**config.mk**
```make
export PLATFORM = asap7
export DESIGN_NAME = misc_writeback_arbiter
export DESIGN_NICKNAME = d
export VERILOG_FILES = /design/src/rtl/misc_writeback_arbiter.sv
export SDC_FILE = /design/constraint.sdc
export NUM_CORES = 1
export LEC_CHECK = 0
export ABC_AREA = 1
export BUFFER_PORTS_ARGS = -buffer_cell BUFx2_ASAP7_75t_R
export CAP_MARGIN = 20
export CELL_PAD_IN_SITES_DETAIL_PLACEMENT = 0
export CELL_PAD_IN_SITES_GLOBAL_PLACEMENT = 1
export CORE_ASPECT_RATIO = 0.75
export CORE_MARGIN = 0.5
export CORE_UTILIZATION = 45
export CORNER = WC
export CTS_CLUSTER_SIZE = 25
export DETAILED_ROUTE_END_ITERATION = 12
export PLACE_DENSITY = 0.83
export SYNTH_ARGS = -nofsm -noshare
export SYNTH_HDL_FRONTEND = slang
export SYNTH_SLANG_ARGS = --single-unit
```
**constraint.sdc**
```tcl
# times in ps, capacitances in fF
create_clock -name clk -period 800 [get_ports clk]
set_input_delay 120 -clock clk [delete_from_list [all_inputs] [get_ports clk]]
set_output_delay 120 -clock clk [all_outputs]
set_load 1 [all_outputs]
```
**src/rtl/misc_writeback_arbiter.sv**
```systemverilog
`default_nettype none
// ============================================================================
// Module   : misc_writeback_arbiter
// Brief    : Three per-requester write FIFOs (rs232c, keyboard, sd) merged
//            round-robin onto a single registered misc register-file write port.
// Revision : 1.0 - initial release
// ============================================================================
module misc_writeback_arbiter #(
    parameter int DEPTH = 2
) (
    input  logic        clk,
    input  logic        reset,
    input  logic [2:0]  req_enable,
    input  logic [4:0]  req_addr_rs,
    input  logic [4:0]  req_addr_kb,
    input  logic [4:0]  req_addr_sd,
    input  logic [31:0] req_data_rs,
    input  logic [31:0] req_data_kb,
    input  logic [31:0] req_data_sd,
    input  logic        req_float_rs,
    input  logic        req_float_kb,
    input  logic        req_float_sd,
    output logic        write_enable_misc,
    output logic [4:0]  write_addr_misc,
    output logic [31:0] write_data_misc,
    output logic        write_float_misc,
    output logic [2:0]  req_full,
    output logic [2:0]  overflow,
    output logic        busy
);

    localparam int c_ptr_w = (DEPTH > 1) ? $clog2(DEPTH) : 1;
    localparam int c_cnt_w = c_ptr_w + 1;
    localparam logic [c_cnt_w-1:0] c_full_cnt = c_cnt_w'(DEPTH);

    // Entry layout: {addr[4:0], float, data[31:0]}
    logic [2:0][37:0] w_req_entry;
    logic [2:0][37:0] w_head;
    logic [2:0]       w_nonempty;
    logic             w_grant_valid;
    logic [1:0]       w_grant_idx;
    logic [1:0]       w_start;

    logic [1:0]       r_last_grant;
    logic             r_wr_en;
    logic [4:0]       r_wr_addr;
    logic [31:0]      r_wr_data;
    logic             r_wr_float;

    assign w_req_entry[0] = {req_addr_rs, req_float_rs, req_data_rs};
    assign w_req_entry[1] = {req_addr_kb, req_float_kb, req_data_kb};
    assign w_req_entry[2] = {req_addr_sd, req_float_sd, req_data_sd};

    for (genvar gi = 0; gi < 3; gi++) begin : g_fifo
        logic [37:0]        r_mem [DEPTH];
        logic [c_ptr_w-1:0] r_wr_ptr;
        logic [c_ptr_w-1:0] r_rd_ptr;
        logic [c_cnt_w-1:0] r_count;
        logic               r_overflow;
        logic               w_full;
        logic               w_pop;
        logic               w_push;
        logic               w_drop;

        // Full is taken from the stored count only; a same-cycle pop frees a slot
        // for the push but does not clear the flag.
        assign w_full = (r_count == c_full_cnt);
        assign w_pop  = w_grant_valid && (w_grant_idx == 2'(gi));
        assign w_push = req_enable[gi] && (!w_full || w_pop);
        assign w_drop = req_enable[gi] && w_full && !w_pop;

        always_ff @(posedge clk) begin
            if (w_push) begin
                r_mem[r_wr_ptr] <= w_req_entry[gi];
            end
        end

        always_ff @(posedge clk) begin
            if (!reset) begin
                r_wr_ptr   <= '0;
                r_rd_ptr   <= '0;
                r_count    <= '0;
                r_overflow <= 1'b0;
            end else begin
                if (w_push) begin
                    r_wr_ptr <= r_wr_ptr + c_ptr_w'(1);
                end
                if (w_pop) begin
                    r_rd_ptr <= r_rd_ptr + c_ptr_w'(1);
                end
                case ({w_push, w_pop})
                    2'b10:   r_count <= r_count + c_cnt_w'(1);
                    2'b01:   r_count <= r_count - c_cnt_w'(1);
                    default: r_count <= r_count;
                endcase
                if (w_drop) begin
                    r_overflow <= 1'b1;
                end
            end
        end

        assign w_nonempty[gi] = (r_count != '0);
        assign w_head[gi]     = r_mem[r_rd_ptr];
        assign req_full[gi]   = w_full;
        assign overflow[gi]   = r_overflow;
    end

    assign w_start = (r_last_grant == 2'd2) ? 2'd0 : r_last_grant + 2'd1;

    // Arbitration looks only at stored counts, so a fresh push waits a cycle.
    always_comb begin
        logic [1:0] w_scan;
        w_grant_valid = 1'b0;
        w_grant_idx   = 2'd0;
        w_scan        = w_start;
        for (int k = 0; k < 3; k++) begin
            if (!w_grant_valid && w_nonempty[w_scan]) begin
                w_grant_valid = 1'b1;
                w_grant_idx   = w_scan;
            end
            w_scan = (w_scan == 2'd2) ? 2'd0 : w_scan + 2'd1;
        end
    end

    always_ff @(posedge clk) begin
        if (!reset) begin
            r_last_grant <= 2'd2;
            r_wr_en      <= 1'b0;
            r_wr_addr    <= '0;
            r_wr_data    <= '0;
            r_wr_float   <= 1'b0;
        end else begin
            r_wr_en <= w_grant_valid;
            if (w_grant_valid) begin
                r_last_grant <= w_grant_idx;
                {r_wr_addr, r_wr_float, r_wr_data} <= w_head[w_grant_idx];
            end else begin
                r_wr_addr  <= '0;
                r_wr_data  <= '0;
                r_wr_float <= 1'b0;
            end
        end
    end

    assign write_enable_misc = r_wr_en;
    assign write_addr_misc   = r_wr_addr;
    assign write_data_misc   = r_wr_data;
    assign write_float_misc  = r_wr_float;
    assign busy              = (|w_nonempty) | r_wr_en;

endmodule
`default_nettype wire

```
## After elaboration in Yosys (flattened, before gate mapping)

Memory sizes are Yosys's and may differ from the RTL's. A register that Yosys moved wholly into a read port is not among the register bits.
Index checks and enable logic that the tools add are counted.

| cells by class | value |
|---|---|
| add/subtract/negate cells | 15 |
| $lt $le $gt $ge | 4 |
| eq/ne operators | 14 |
| muxes and demuxes | 32 |
| bitwise operators | 1 |
| reduce and logical (&&, ||, !) cells | 34 |

Operators by type and width:

| cell | count |
|---|---|
| binary-select mux 38 bit (select 2 bit) | 1 |
| 2-to-1 mux 38 bit | 1 |
| equality test 2 bit, second input constant | 10 |
| 2-to-1 mux 1 bit | 18 |
| logical AND 1 bit | 14 |
| adder 2 x 1 -> 2 bit, second input constant | 6 |
| less-than comparator 2 x 3 -> 1 bit, second input constant | 4 |
| 2-to-1 mux 2 bit | 6 |
| case mux 2 bit (2 select lines) | 3 |
| nonzero test 2 bit | 6 |
| equality test 2 x 1 -> 1 bit, second input constant | 4 |
| logical NOT 1 bit | 8 |
| adder 1 bit, second input constant | 6 |
| binary-select mux 1 bit (select 2 bit) | 3 |
| subtractor 2 x 1 -> 2 bit, second input constant | 3 |
| logical OR 1 bit | 3 |
| OR reduction 3 bit | 1 |
| logical NOT 2 bit | 1 |
| AND reduction 2 bit | 1 |
| bitwise OR 1 bit | 1 |

| word-level totals | value |
|---|---|
| register bits after elaboration | 56 |
| RAM bits | 228 |
| input port bits | 119 |
| output and inout bits | 46 |
| logic and storage cells | 120 |
| memories kept | 3 |

Memory list:

| memory | depth | bits a word | rd ports | clocked after Yosys merged registers in | wr ports | line | RTL |
|---|---|---|---|---|---|---|---|
| g_fifo[0].r_mem | 2 | 38 | 1 | 1 | 1 | 55 | `logic [37:0] r_mem [DEPTH];` |
| g_fifo[1].r_mem | 2 | 38 | 1 | 1 | 1 | 55 |  |
| g_fifo[2].r_mem | 2 | 38 | 1 | 1 | 1 | 55 |  |

## Longest topological paths before layout

Gate-level depths: netlist (run 1).

| depth | value |
|---|---|
| depth after elaboration | 17 |
| depth in mapped cells | 16 |
| depth with buffers taken out | 13 |

## Worst setup path before layout (run 1)

Ideal clock, no wire load.

| timing | value |
|---|---|
| path type | reg2reg |
| start point | register r_last_grant[0] |
| end point | memory g_fifo[0].r_mem[1][18] |
| setup time | 30.0 ps |
| data arrival time | 554.7 ps |
| required time | 770.0 ps |
| setup slack | 215.3 ps |
| cell stages (with the launch flop) | 16 |
| buffers on the path | 3 |
| clock period less this slack | 584.7 ps |
| cells stage by stage | DFFHQNx1 -> INVx2 -> NAND2x2 -> NOR2x1 -> INVx1 -> NAND2x1 -> AOI21x1 -> NOR2x1 -> NOR2x1 -> BUFx6f -> NAND3x2 -> AOI21x1 -> BUFx3 -> BUFx3 -> AO21x1 -> OAI21x1 |

| on the way | value |
|---|---|
| longest elaborated chain between the ends | 17 |
| elaborated cells on any way between the ends | 31 |
| those cells by class | 3 x add/sub; 3 x eq/ne; 17 x mux; 8 x reduce/logical |

Ends and longest elaborated chain:

| what | line | RTL |
|---|---|---|
| from (decl) | 44 | `logic [1:0] r_last_grant;` |
| from (signal assigned) | 135 | `r_last_grant <= w_grant_idx;` |
| adder 2 x 1 -> 2 bit / equality test 2 bit (equally long branches) | 108 | `assign w_start = (r_last_grant == 2'd2) ? 2'd0 : r_last_grant + 2'd1;` |
| 2-to-1 mux 2 bit (*) | 108 |  |
| parallel branches: the longest is 10 deep, another holds adder 2 x 1 -> 2 bit | - |  |
| logical AND 1 bit (*) | 68 | `assign w_pop = w_grant_valid && (w_grant_idx == 2'(gi));` |
| logical OR 1 bit (*) | 69 | `assign w_push = req_enable[gi] && (!w_full \|\| w_pop);` |
| logical AND 1 bit (*) | 69 |  |
| 2-to-1 mux 1 bit (*) | 73 | `if (w_push) begin` |
| 2-to-1 mux 1 bit (not written as such) (*) | 74 | `r_mem[r_wr_ptr] <= w_req_entry[gi];` |
| to (decl) | 55 |  |

Mark *: on every way between the ends. The select of a mux whose other input is x is not followed.

## Final worst setup path (run 1)

| timing | value |
|---|---|
| start point | register r_last_grant[1] |
| end point | memory g_fifo[1].r_mem[1][29] |

| on the way | value |
|---|---|
| longest elaborated chain between the ends | 17 |
| elaborated cells on any way between the ends | 31 |
| those cells by class | 3 x add/sub; 4 x eq/ne; 17 x mux; 7 x reduce/logical |

Ends and longest elaborated chain:

| what | line |
|---|---|
| adder 2 x 1 -> 2 bit / equality test 2 bit (equally long branches) | 108 |
| 2-to-1 mux 2 bit (*) | 108 |
| parallel branches: the longest is 10 deep, another holds adder 2 x 1 -> 2 bit | - |
| logical AND 1 bit (*) | 68 |
| logical OR 1 bit (*) | 69 |
| logical AND 1 bit (*) | 69 |
| 2-to-1 mux 1 bit (*) | 73 |
| 2-to-1 mux 1 bit (not written as such) (*) | 74 |
| to (decl) | 55 |

Marks and branches as above.

==> results of run 1 <==
-- worst max-delay path by stage --
stage                                       from                                to  slack (ps)
global placement    r_last_grant[1]$_SDFFE_PN1P_   g_fifo[0].r_wr_ptr$_SDFFE_PN0P_         115
finish              r_last_grant[1]$_SDFFE_PN1P_  g_fifo[1].r_mem[1][29]$_DFFE_PP_         106
detailed placement  r_last_grant[1]$_SDFFE_PN1P_   g_fifo[0].r_wr_ptr$_SDFFE_PN0P_         101
CTS                 r_last_grant[1]$_SDFFE_PN1P_   g_fifo[0].r_wr_ptr$_SDFFE_PN0P_         103
floorplan           r_last_grant[0]$_SDFFE_PN0P_  g_fifo[0].r_mem[1][18]$_DFFE_PP_         215
global route        r_last_grant[1]$_SDFFE_PN1P_   g_fifo[0].r_wr_ptr$_SDFFE_PN0P_          74
-- Yosys cell counts, types with 6 or more instances --
cell type and instances:
AOI221x1 39, OAI21x1 84, BUFx3 10, DFFHQNx1 287, NOR2x1 141, BUFx4f 6, BUFx2 89, AOI21x1 7
AO21x1 194, INVx1 213, NAND2x1 206, AND2x2 7, AND3x1 45, OA21x2 167
-- kinds of logic (layout without fill, tap and decap cells) --
family,count (synthesis),after routing,share of synthesized area
xor gates and xnor gates,1,1,0.0008338
buffers and inverters,326,434,0.09505
and+or+nand+nor,417,417,0.1950
DFF,287,287,0.4351
AOI/OAI and AO/OA,492,492,0.2740
-- sequential cells by signal, indices dropped and copies added, names as in the netlist, named ones only --
| signal | cells |
|---|---|
| g_fifo.r_wr_ptr | 3 |
| g_fifo.r_count | 6 |
| write_float_misc | 1 |
| g_fifo.r_rd_ptr | 3 |
| r_last_grant | 2 |
| write_data_misc | 32 |
| g_fifo.r_mem | 228 |
| write_enable_misc | 1 |
| g_fifo.r_overflow | 3 |
| write_addr_misc | 5 |
-- cells in the final DEF, fill, tap and decap left out, types with 2 or more instances in the layout --
master,n
OAI21x1,84
AO21x1,194
INVx2,5
BUFx2,177
OA21x2,167
BUFx5,3
AOI221x1,39
DFFHQNx1,283
BUFx8,3
NAND3x1,2
NOR2x1,141
OR3x1,3
INVx1,211
AND2x2,7
AOI21x1,7
NAND2x2,5
BUFx3,11
NOR3x1,5
AND3x1,45
NAND2x1,206
BUFx10,2
BUFx4f,2
BUFx6f,4
BUFx16f,14
DFFHQNx3,3
-- area by class of cell --
cell class | count | share of cell area
timing repair buffer | 192 | 0.06996
inverter | 216 | 0.04569
clock buffer | 24 | 0.02820
sequential | 287 | 0.4021
multi-input combinational | 910 | 0.4337
clock inverter | 2 | 0.001889
tap | 132 | 0.01847
-- critical path, stage by stage, from the launching register on --
cell and delay, ps:
DFFHQNx1 137, NAND2x2 54, NOR2x1 36, NOR2x1 26, NAND2x1 28, AOI21x1 30, NOR2x1 23, NOR2x1 48
AOI21x1 38, INVx1 29, OR2x2 94, BUFx6f 71, OA21x2 39
-- routing by layer --
| metal | vias to the layer above | track usage | part of all wire |
|---|---|---|---|
| M1 | 5079 | - | - |
| M2 | 6564 | 0.2278 | 0.41 |
| M3 | 537 | 0.1979 | 0.50 |
| M4 | 120 | 0.02024 | 0.073 |
| M5 | 2 | 0.01386 | 0.024 |
| M6 | 2 | 0 | 0 |
| M7 | - | 0 | 0 |
-- power by group through the flow --
stage / Clock [W] / Sequential [W] / Combinational [W]
final: 0.000232 / 0.000742 / 0.000860
after detailed placement: 0 / 0.000754 / 0.000864
after floorplan: 0 / 0.000726 / 0.000785
after global placement: 0 / 0.000753 / 0.000858
after CTS: 0.000235 / 0.000743 / 0.000868
after global routing: 0.000244 / 0.000751 / 0.000911
-- stage by stage --
step                      instance area, um^2  hold WS (ps)
after global routing                    208.4         26.98
after global placement                  202.1         96.30
after CTS                               208.4         29.84
after floorplan                         192.4         93.47
after detailed placement                202.1         96.85
final                                   208.4         32.12
==> impl_metrics.csv, run 1 <==
group,metric,value,unit
status,status,"complete, no violations",
place,place_congestion,0.5536,
critical_path,reg2reg_depth,12,
clock_network,cts_tree,"done",
sta,finalHoldViolations,0,
critical_path,r2r-end,"g_fifo[1].r_mem[1][29]$_DFFE_PP_",
detailed_routing,drtAntennaViolNets,0,
critical_path,start_kind,"register",
floorplan,ioPinCount,165,
sta,timing.final.ws_setup,106.1,ps
cells_and_area,area_growth,8.338,%
detailed_routing,wire_per_inst,2.107,um
critical_path,r2r_slack,106,ps
sta,slew_viol_final,0,
hold_path,hp-start,"req_addr_sd[3]",
sta,finalSetupViolations,0,
yosys,syn-instance-count,1523,
critical_path,crit_fanout,22,
power,p_leak,2262,nW
power,pwr-share-comb,0.469,
cells_and_area,fin_cells,1763,
power,p_sw_frac,0.3639,
sta,fin_skew,11.16,ps
clock_network,hold_buffers,0,
cells_and_area,final_util,0.4911,
yosys,ys_ff_latch,287,
power,power.density,8797,nW/um^2
critical_path,cp-end-kind,"register",
clock_network,cts_resized,0,
detailed_routing,drt-vias-per-instance,6.979,
floorplan,fp-row-count,66,
clock_network,h-tree-depth,1,
yosys,yosys.cell_types.count,25,
clock_network,path_clk_slew,25,ps
hold_path,min_to,"g_fifo[2].r_mem[1][36]$_DFFE_PP_",
critical_path,critPathKind,"register to register",
floorplan,start_util,0.4533,
hold_path,min_path_type,"primary input to register",
floorplan,design.core.area,424.4,um^2
sta,rsz0062_at_grt,"no",
detailed_routing,wl_m3,1843,um
place,dp_hpwl,2653,um
cells_and_area,antenna_cells,0,
global_route,grt.overflow.total,0,
yosys,synth_area_leaders,"DFFHQNx1 44%, NAND2x1 9.4%, OA21x2 8.9%",
yosys,synth_fp_nets,1642,
power,clkPwrFrac,0.126,
yosys,synth_area_per_cell,0.1263,um^2
sta,tns,0,ps
sta,fmax,1441,MHz
yosys,yosysTopAreaCellShare,0.4351,
sta,slew_headroom,0.2068,
cells_and_area,nets,1743,
power,power.total,0.001833,W
cells_and_area,drive_above_1_share,0.2514,
floorplan,fp.dieArea,470.2,um^2
yosys,syn_area,192.4,um^2
floorplan,dieHeight,18.91,um
global_route,grt_pass1_wl,5770,um
power,vdd_drop_max,2.894,mV
power,switching_power,0.0006672,W
power,p_seq_frac,0.404,
floorplan,die_w,24.87,um
yosys,yosys_warnings,1,
detailed_routing,wl,3714,um
clock_network,cts_buffers,17,
cells_and_area,nFillCells,2200,
detailed_routing,route.detailed.drc,0,
global_route,grt_usage,0.09498,
critical_path,crit_arrival,790,ps
critical_path,required,896,ps
yosys,ys.flop_type,"DFFHQNx1",
yosys,synthArstFlopShare,0,
place,dp_cells,1737,
place,place.port_buffers,164,
place,dp_slack,101.5,ps
job,max_cap_violations,0,
critical_path,r2r-start,"r_last_grant[1]$_SDFFE_PN1P_",
global_route,grt_max_degree,72,
clock_network,clockBufferDepth,3,
clock_network,root_buffer,"BUFx8",
cells_and_area,multi_input_area,90.38,um^2
clock_network,cts_num_sinks,287,
sta,worst_pin_slew,253.8,ps
cells_and_area,seqCellArea,83.79,um^2
detailed_routing,vias,12304,
sta,finalCriticalPeriod,693.9,ps
clock_network,clk_latency,120,ps
clock_network,cts_setup_buffers,0,
global_route,grt_pass1_vias,11481,
detailed_routing,wl_m2,1507,um
detailed_routing,drtIter0Drc,228,
yosys,synth.largest_area_cell,"DFFHQNx1",
sta,finalCritPeriodShare,0.8674,
hold_path,min_delay_path_depth,2,
detailed_routing,dr.pass1.iters,4,
power,intPower,0.001164,W
yosys,yosysSeqAreaShare,0.4351,
detailed_routing,wl_m4,272,um
Note: power is estimated with default switching activity, not from simulation.
==> inputs of run 2 (changes only) <==
- CORE_UTILIZATION: 45 -> 47
- PLACE_DENSITY: 0.83 -> 0.86
==> run 2 against run 1 <==
Against the previous run: global-route usage rose by 0.29 points; setup slack got worse by 27 ps; via count rose by 1.1%; total power rose by 0.93%; fmax fell by 3.8%; final area rose by 0.27%.
==> impl_metrics.csv, run 2 (synthesis gave the netlist of run 1 again) <==
group,metric,value,unit
global_route,grt_max_degree,53,
critical_path,path_depth,12,
cells_and_area,nFillCells,2161,
cells_and_area,multi_input_area,90.38,um^2
sta,slew_headroom,0.2326,
detailed_routing,route.detailed.drc,0,
cells_and_area,nets,1743,
critical_path,reg2reg_depth,12,
power,vdd_drop_max,2.827,mV
detailed_routing,dr.pass1.iters,4,
clock_network,h-tree-depth,1,
critical_path,crit_arrival,815,ps
detailed_routing,wl_m3,1796,um
sta,tns,0,ps
sta,finalCritPeriodShare,0.9016,
power,pwr-share-comb,0.463,
cells_and_area,antenna_cells,0,
job,max_cap_violations,0,
sta,finalSetupViolations,0,
detailed_routing,drtIter0Drc,262,
critical_path,cp_slowest_stage_delay,145,ps
place,dp_hpwl,2591,um
power,power.density,8856,nW/um^2
place,place_congestion,0.5427,
cells_and_area,seqCellArea,83.79,um^2
sta,finalHoldViolations,0,
hold_path,min_path_type,"primary input to register",
clock_network,cts_buffers,17,
critical_path,cp_slowest_cell,"DFFHQNx1",
floorplan,fp-row-count,64,
power,p_leak,2279,nW
global_route,grt.overflow.total,0,
cells_and_area,largest_reg_flops,228,
power,intPower,0.001177,W
critical_path,cp-end-kind,"register",
clock_network,clk_latency,125,ps
status,status,"complete, no violations",
floorplan,start_util,0.4783,
clock_network,cts_num_sinks,287,
cells_and_area,drive_above_1_share,0.2532,
clock_network,hold_buffers,0,
sta,finalCriticalPeriod,721.3,ps
global_route,grt_pass1_wl,5703,um
floorplan,ioPinCount,165,
clock_network,clockBufferDepth,3,
power,clkPwrFrac,0.135,
global_route,grt_pass1_vias,11587,
place,place.port_buffers,164,
critical_path,crit_fanout,16,
sta,fmax,1386,MHz
floorplan,fp.dieArea,451.1,um^2
cells_and_area,mostFrequentLayoutCells,"283 x DFFHQNx1, 211 x INVx1, 206 x NAND2x1, 194 x AO21x1, 175 x BUFx2",
critical_path,path_cells,"NAND2x2, NOR2x1, NOR2x1, NAND2x1, AND3x1, INVx2, NAND3x2, AOI21x1, NAND2x2, BUFx2, NAND2x1, OAI21x1",
critical_path,critPathKind,"register to register",
clock_network,path_clk_slew,24,ps
sta,fin_skew,12.73,ps
critical_path,required,894,ps
clock_network,root_buffer,"BUFx8",
detailed_routing,drt-vias-per-instance,7.055,
hold_path,min_delay_path_depth,2,
cells_and_area,area_growth,8.626,%
clock_network,cts_setup_buffers,0,
cells_and_area,layout_commonest_cell,"DFFHQNx1",
global_route,grt_usage,0.09790,
detailed_routing,wl_m2,1484,um
clock_network,cts_tree,"done",
cells_and_area,top_register,"g_fifo.r_mem",
floorplan,die_w,24.36,um
power,p_seq_frac,0.402,
power,power.total,0.001850,W
place,place_area,202.1,um^2
sta,rsz0062_at_grt,"no",
floorplan,dieHeight,18.52,um
floorplan,design.core.area,402.2,um^2
cells_and_area,postLayoutCellArea,208.9,um^2
sta,worst_pin_slew,245.6,ps
critical_path,cpLargestDelayFamily,"simple AND/OR/NAND/NOR gates",
detailed_routing,wl,3658,um
power,switching_power,0.0006708,W
critical_path,critPathBufInv,2,
detailed_routing,vias,12438,
power,p_sw_frac,0.3625,
critical_path,start_kind,"register",
detailed_routing,drtAntennaViolNets,0,
detailed_routing,wire_per_inst,2.075,um
clock_network,cts_resized,0,
sta,slew_viol_final,0,
detailed_routing,wl_m4,285,um
-- run 2: cell types whose count changed in the layout (fill, tap and decap cells not counted), moves of 2 or more --
cell / change
BUFx2: -2
BUFx4f: +4
BUFx5: +2
BUFx3: -3
-- run 2: cell type report --
| class | instances | share of cell area |
|---|---|---|
| inverters | 216 | 0.04557 |
| clock buffers | 26 | 0.03077 |
| flip-flops and latches | 287 | 0.4010 |
| clock inverters | 4 | 0.001884 |
| multi-input cells | 910 | 0.4326 |
| well taps | 128 | 0.01786 |
| repair buffers | 192 | 0.07034 |
-- run 2: per-stage QoR --
step / utilization / setup slack [ps] / hold slack, ps / instances
2_1_floorplan: - / 215.3 / 93.47 / 1523
3_3_place_gp: 0.5026 / 106.4 / 95.69 / 1733
3_5_place_dp: 0.5026 / 90.75 / 96.76 / 1733
4_1_cts: 0.5195 / 82.03 / 23.82 / 1763
5_1_grt: 0.5195 / 52.35 / 22.44 / 1763
6_report: 0.5195 / 78.72 / 27.85 / 1763
-- run 2: path summary, 6_finish.rpt --
path                                                    endpoint  slack [ps]                              from
worst max register to register  g_fifo[0].r_mem[0][25]$_DFFE_PP_          79      r_last_grant[1]$_SDFFE_PN1P_
worst max-delay path            g_fifo[0].r_mem[0][25]$_DFFE_PP_          79      r_last_grant[1]$_SDFFE_PN1P_
worst min-delay path            g_fifo[2].r_mem[1][29]$_DFFE_PP_          28                   req_data_sd[29]
worst min register to register  g_fifo[0].r_mem[1][18]$_DFFE_PP_          97  g_fifo[0].r_mem[1][18]$_DFFE_PP_
-- run 2: metal layers --
metal	global-route usage	up-vias	part of all wire
M7	0	-	0
M3	0.2035	562	0.49
M5	0.01499	0	0.025
M6	0	0	0
M2	0.2334	6666	0.41
M1	-	5083	-
M4	0.02264	127	0.078
-- run 2: power groups by stage --
stage	logic [W]	registers, W	clock network [W]
CTS	0.000863	0.000746	0.000251
global route	0.000906	0.000755	0.000262
global placement	0.000853	0.000756	0
floorplan	0.000785	0.000726	0
finish	0.000856	0.000745	0.000249
detailed placement	0.000860	0.000758	0
==> inputs of run 3 (changes only) <==
- CORE_ASPECT_RATIO: 0.75 -> 0.9
==> run 3 against run 2 <==
Against the previous run: final area fell by 0.23%; first-iteration DRC count is 32% lower; via count shrank 1.3%; fmax rose by 0.88%.
==> impl_metrics.csv, run 3 (synthesis gave the netlist of run 1 again) <==
group,metric,value,unit
power,p_leak,2259,nW
global_route,grt_pass1_vias,11482,
floorplan,fp.dieArea,450.8,um^2
clock_network,cts_buffers,17,
floorplan,fp-row-count,70,
detailed_routing,route.detailed.drc,0,
sta,rsz0062_at_grt,"no",
sta,finalCritPeriodShare,0.8937,
critical_path,r2r-start,"r_last_grant[1]$_SDFFE_PN1P_",
clock_network,hold_buffers,0,
detailed_routing,dr.pass1.iters,4,
power,power.total,0.001834,W
clock_network,cts_tree,"done",
clock_network,cts_setup_buffers,0,
floorplan,ioPinCount,165,
global_route,grt_max_degree,68,
floorplan,dieHeight,20.19,um
floorplan,design.core.area,402.1,um^2
sta,timing.final.ws_setup,85.01,ps
power,intPower,0.001165,W
power,vdd_drop_max,8.060,mV
hold_path,hp-start,"req_addr_sd[0]",
cells_and_area,area_growth,8.376,%
clock_network,h-tree-depth,1,
cells_and_area,layout_commonest_cell,"DFFHQNx1",
sta,whs,32.51,ps
clock_network,clk_latency,122,ps
cells_and_area,fin_cells,1773,
clock_network,root_buffer,"BUFx8",
power,p_sw_frac,0.3634,
cells_and_area,mostFrequentLayoutCells,"283 x DFFHQNx1, 211 x INVx1, 206 x NAND2x1, 194 x AO21x1, 176 x BUFx2",
critical_path,required,892,ps
floorplan,start_util,0.4784,
cells_and_area,antenna_cells,0,
detailed_routing,drt-vias-per-instance,6.926,
critical_path,startpoint,"r_last_grant[1]$_SDFFE_PN1P_",
cells_and_area,top_register,"g_fifo.r_mem",
detailed_routing,drtIter0Drc,177,
status,status,"complete, no violations",
hold_path,min_path_type,"primary input to register",
sta,finalHoldViolations,0,
cells_and_area,drive_above_1_share,0.2523,
floorplan,die_w,22.32,um
clock_network,path_clk_slew,24,ps
critical_path,crit_fanout,19,
place,dp_cells,1744,
cells_and_area,multi_input_area,90.38,um^2
place,dp_hpwl,2601,um
critical_path,start_kind,"register",
sta,finalCriticalPeriod,715.0,ps
cells_and_area,nets,1742,
sta,fin_skew,11.56,ps
power,switching_power,0.0006666,W
clock_network,cts_resized,0,
power,pwr-share-comb,0.469,
sta,finalSetupViolations,0,
sta,fmax,1399,MHz
sta,slew_headroom,0.2552,
power,p_seq_frac,0.404,
hold_path,min_delay_path_depth,2,
critical_path,cp-end-kind,"register",
sta,slew_viol_final,0,
critical_path,critPathKind,"register to register",
power,power.density,8798,nW/um^2
cells_and_area,nFillCells,2080,
sta,worst_pin_slew,238.3,ps
cells_and_area,seqCellArea,83.79,um^2
job,max_cap_violations,0,
critical_path,crit_arrival,807,ps
detailed_routing,drtAntennaViolNets,0,
power,clkPwrFrac,0.127,
detailed_routing,wire_per_inst,2.073,um
place,place.port_buffers,164,
detailed_routing,vias,12280,
place,dp_slack,93.64,ps
global_route,grt_usage,0.09884,
detailed_routing,wl,3675,um
global_route,grt.overflow.total,0,
clock_network,clockBufferDepth,3,
global_route,grt_pass1_wl,5815,um
critical_path,reg2reg_depth,12,
sta,tns,0,ps
clock_network,cts_num_sinks,287,
place,place_congestion,0.5467,
cells_and_area,largest_reg_flops,228,
==> run 3: power by group through the flow <==
| stage | Clock [W] | Sequential (W) | Combinational [W] |
|---|---|---|---|
| floorplan | 0 | 0.000726 | 0.000785 |
| global placement | 0 | 0.000752 | 0.000858 |
| detailed placement | 0 | 0.000754 | 0.000864 |
| CTS | 0.000236 | 0.000742 | 0.000867 |
| global route | 0.000245 | 0.000752 | 0.000914 |
| finish | 0.000233 | 0.000741 | 0.000860 |
==> run 3: final cells by class <==
cell class                      count  area share
Timing Repair Buffer              191     0.06917
Clock inverter                      4    0.001748
Tap cell                          140     0.01958
Sequential cell                   287      0.4019
Inverter                          216     0.04567
Clock buffer                       25     0.02833
Multi-Input combinational cell    910      0.4336
==> run 3: final timing paths <==
check                                                        end  slack [ps]
worst min register to register  g_fifo[1].r_mem[1][26]$_DFFE_PP_          97
worst max-delay path            g_fifo[0].r_mem[0][33]$_DFFE_PP_          85
worst min-delay path            g_fifo[2].r_mem[0][33]$_DFFE_PP_          33
worst max register to register  g_fifo[0].r_mem[0][33]$_DFFE_PP_          85
==> run 3: per-layer routing <==
layer | GRT usage | wire (um)
M2 | 0.2347 | 1479
M3 | 0.2061 | 1824
M4 | 0.02364 | 274
M5 | 0.01465 | 96
M6 | 0 | 0
M7 | 0 | 0
==> run 3: critical path: stages (launching register included) <==
cell      delay [ps]
DFFHQNx1         145
INVx2             57
NOR2x1            27
NAND2x1           21
NAND3x1           29
AND3x1            82
INVx2             29
NAND3x2           43
AOI21x1           38
NAND2x2           76
BUFx5             87
NAND2x1           28
OAI21x1           16
==> run 3: stage by stage <==
stage | area, um^2 | util
6_report | 208.5 | 0.5184
5_1_grt | 208.5 | 0.5184
4_1_cts | 208.5 | 0.5184
3_5_place_dp | 202.2 | 0.5028
3_3_place_gp | 202.2 | 0.5028
2_1_floorplan | 192.4 | -
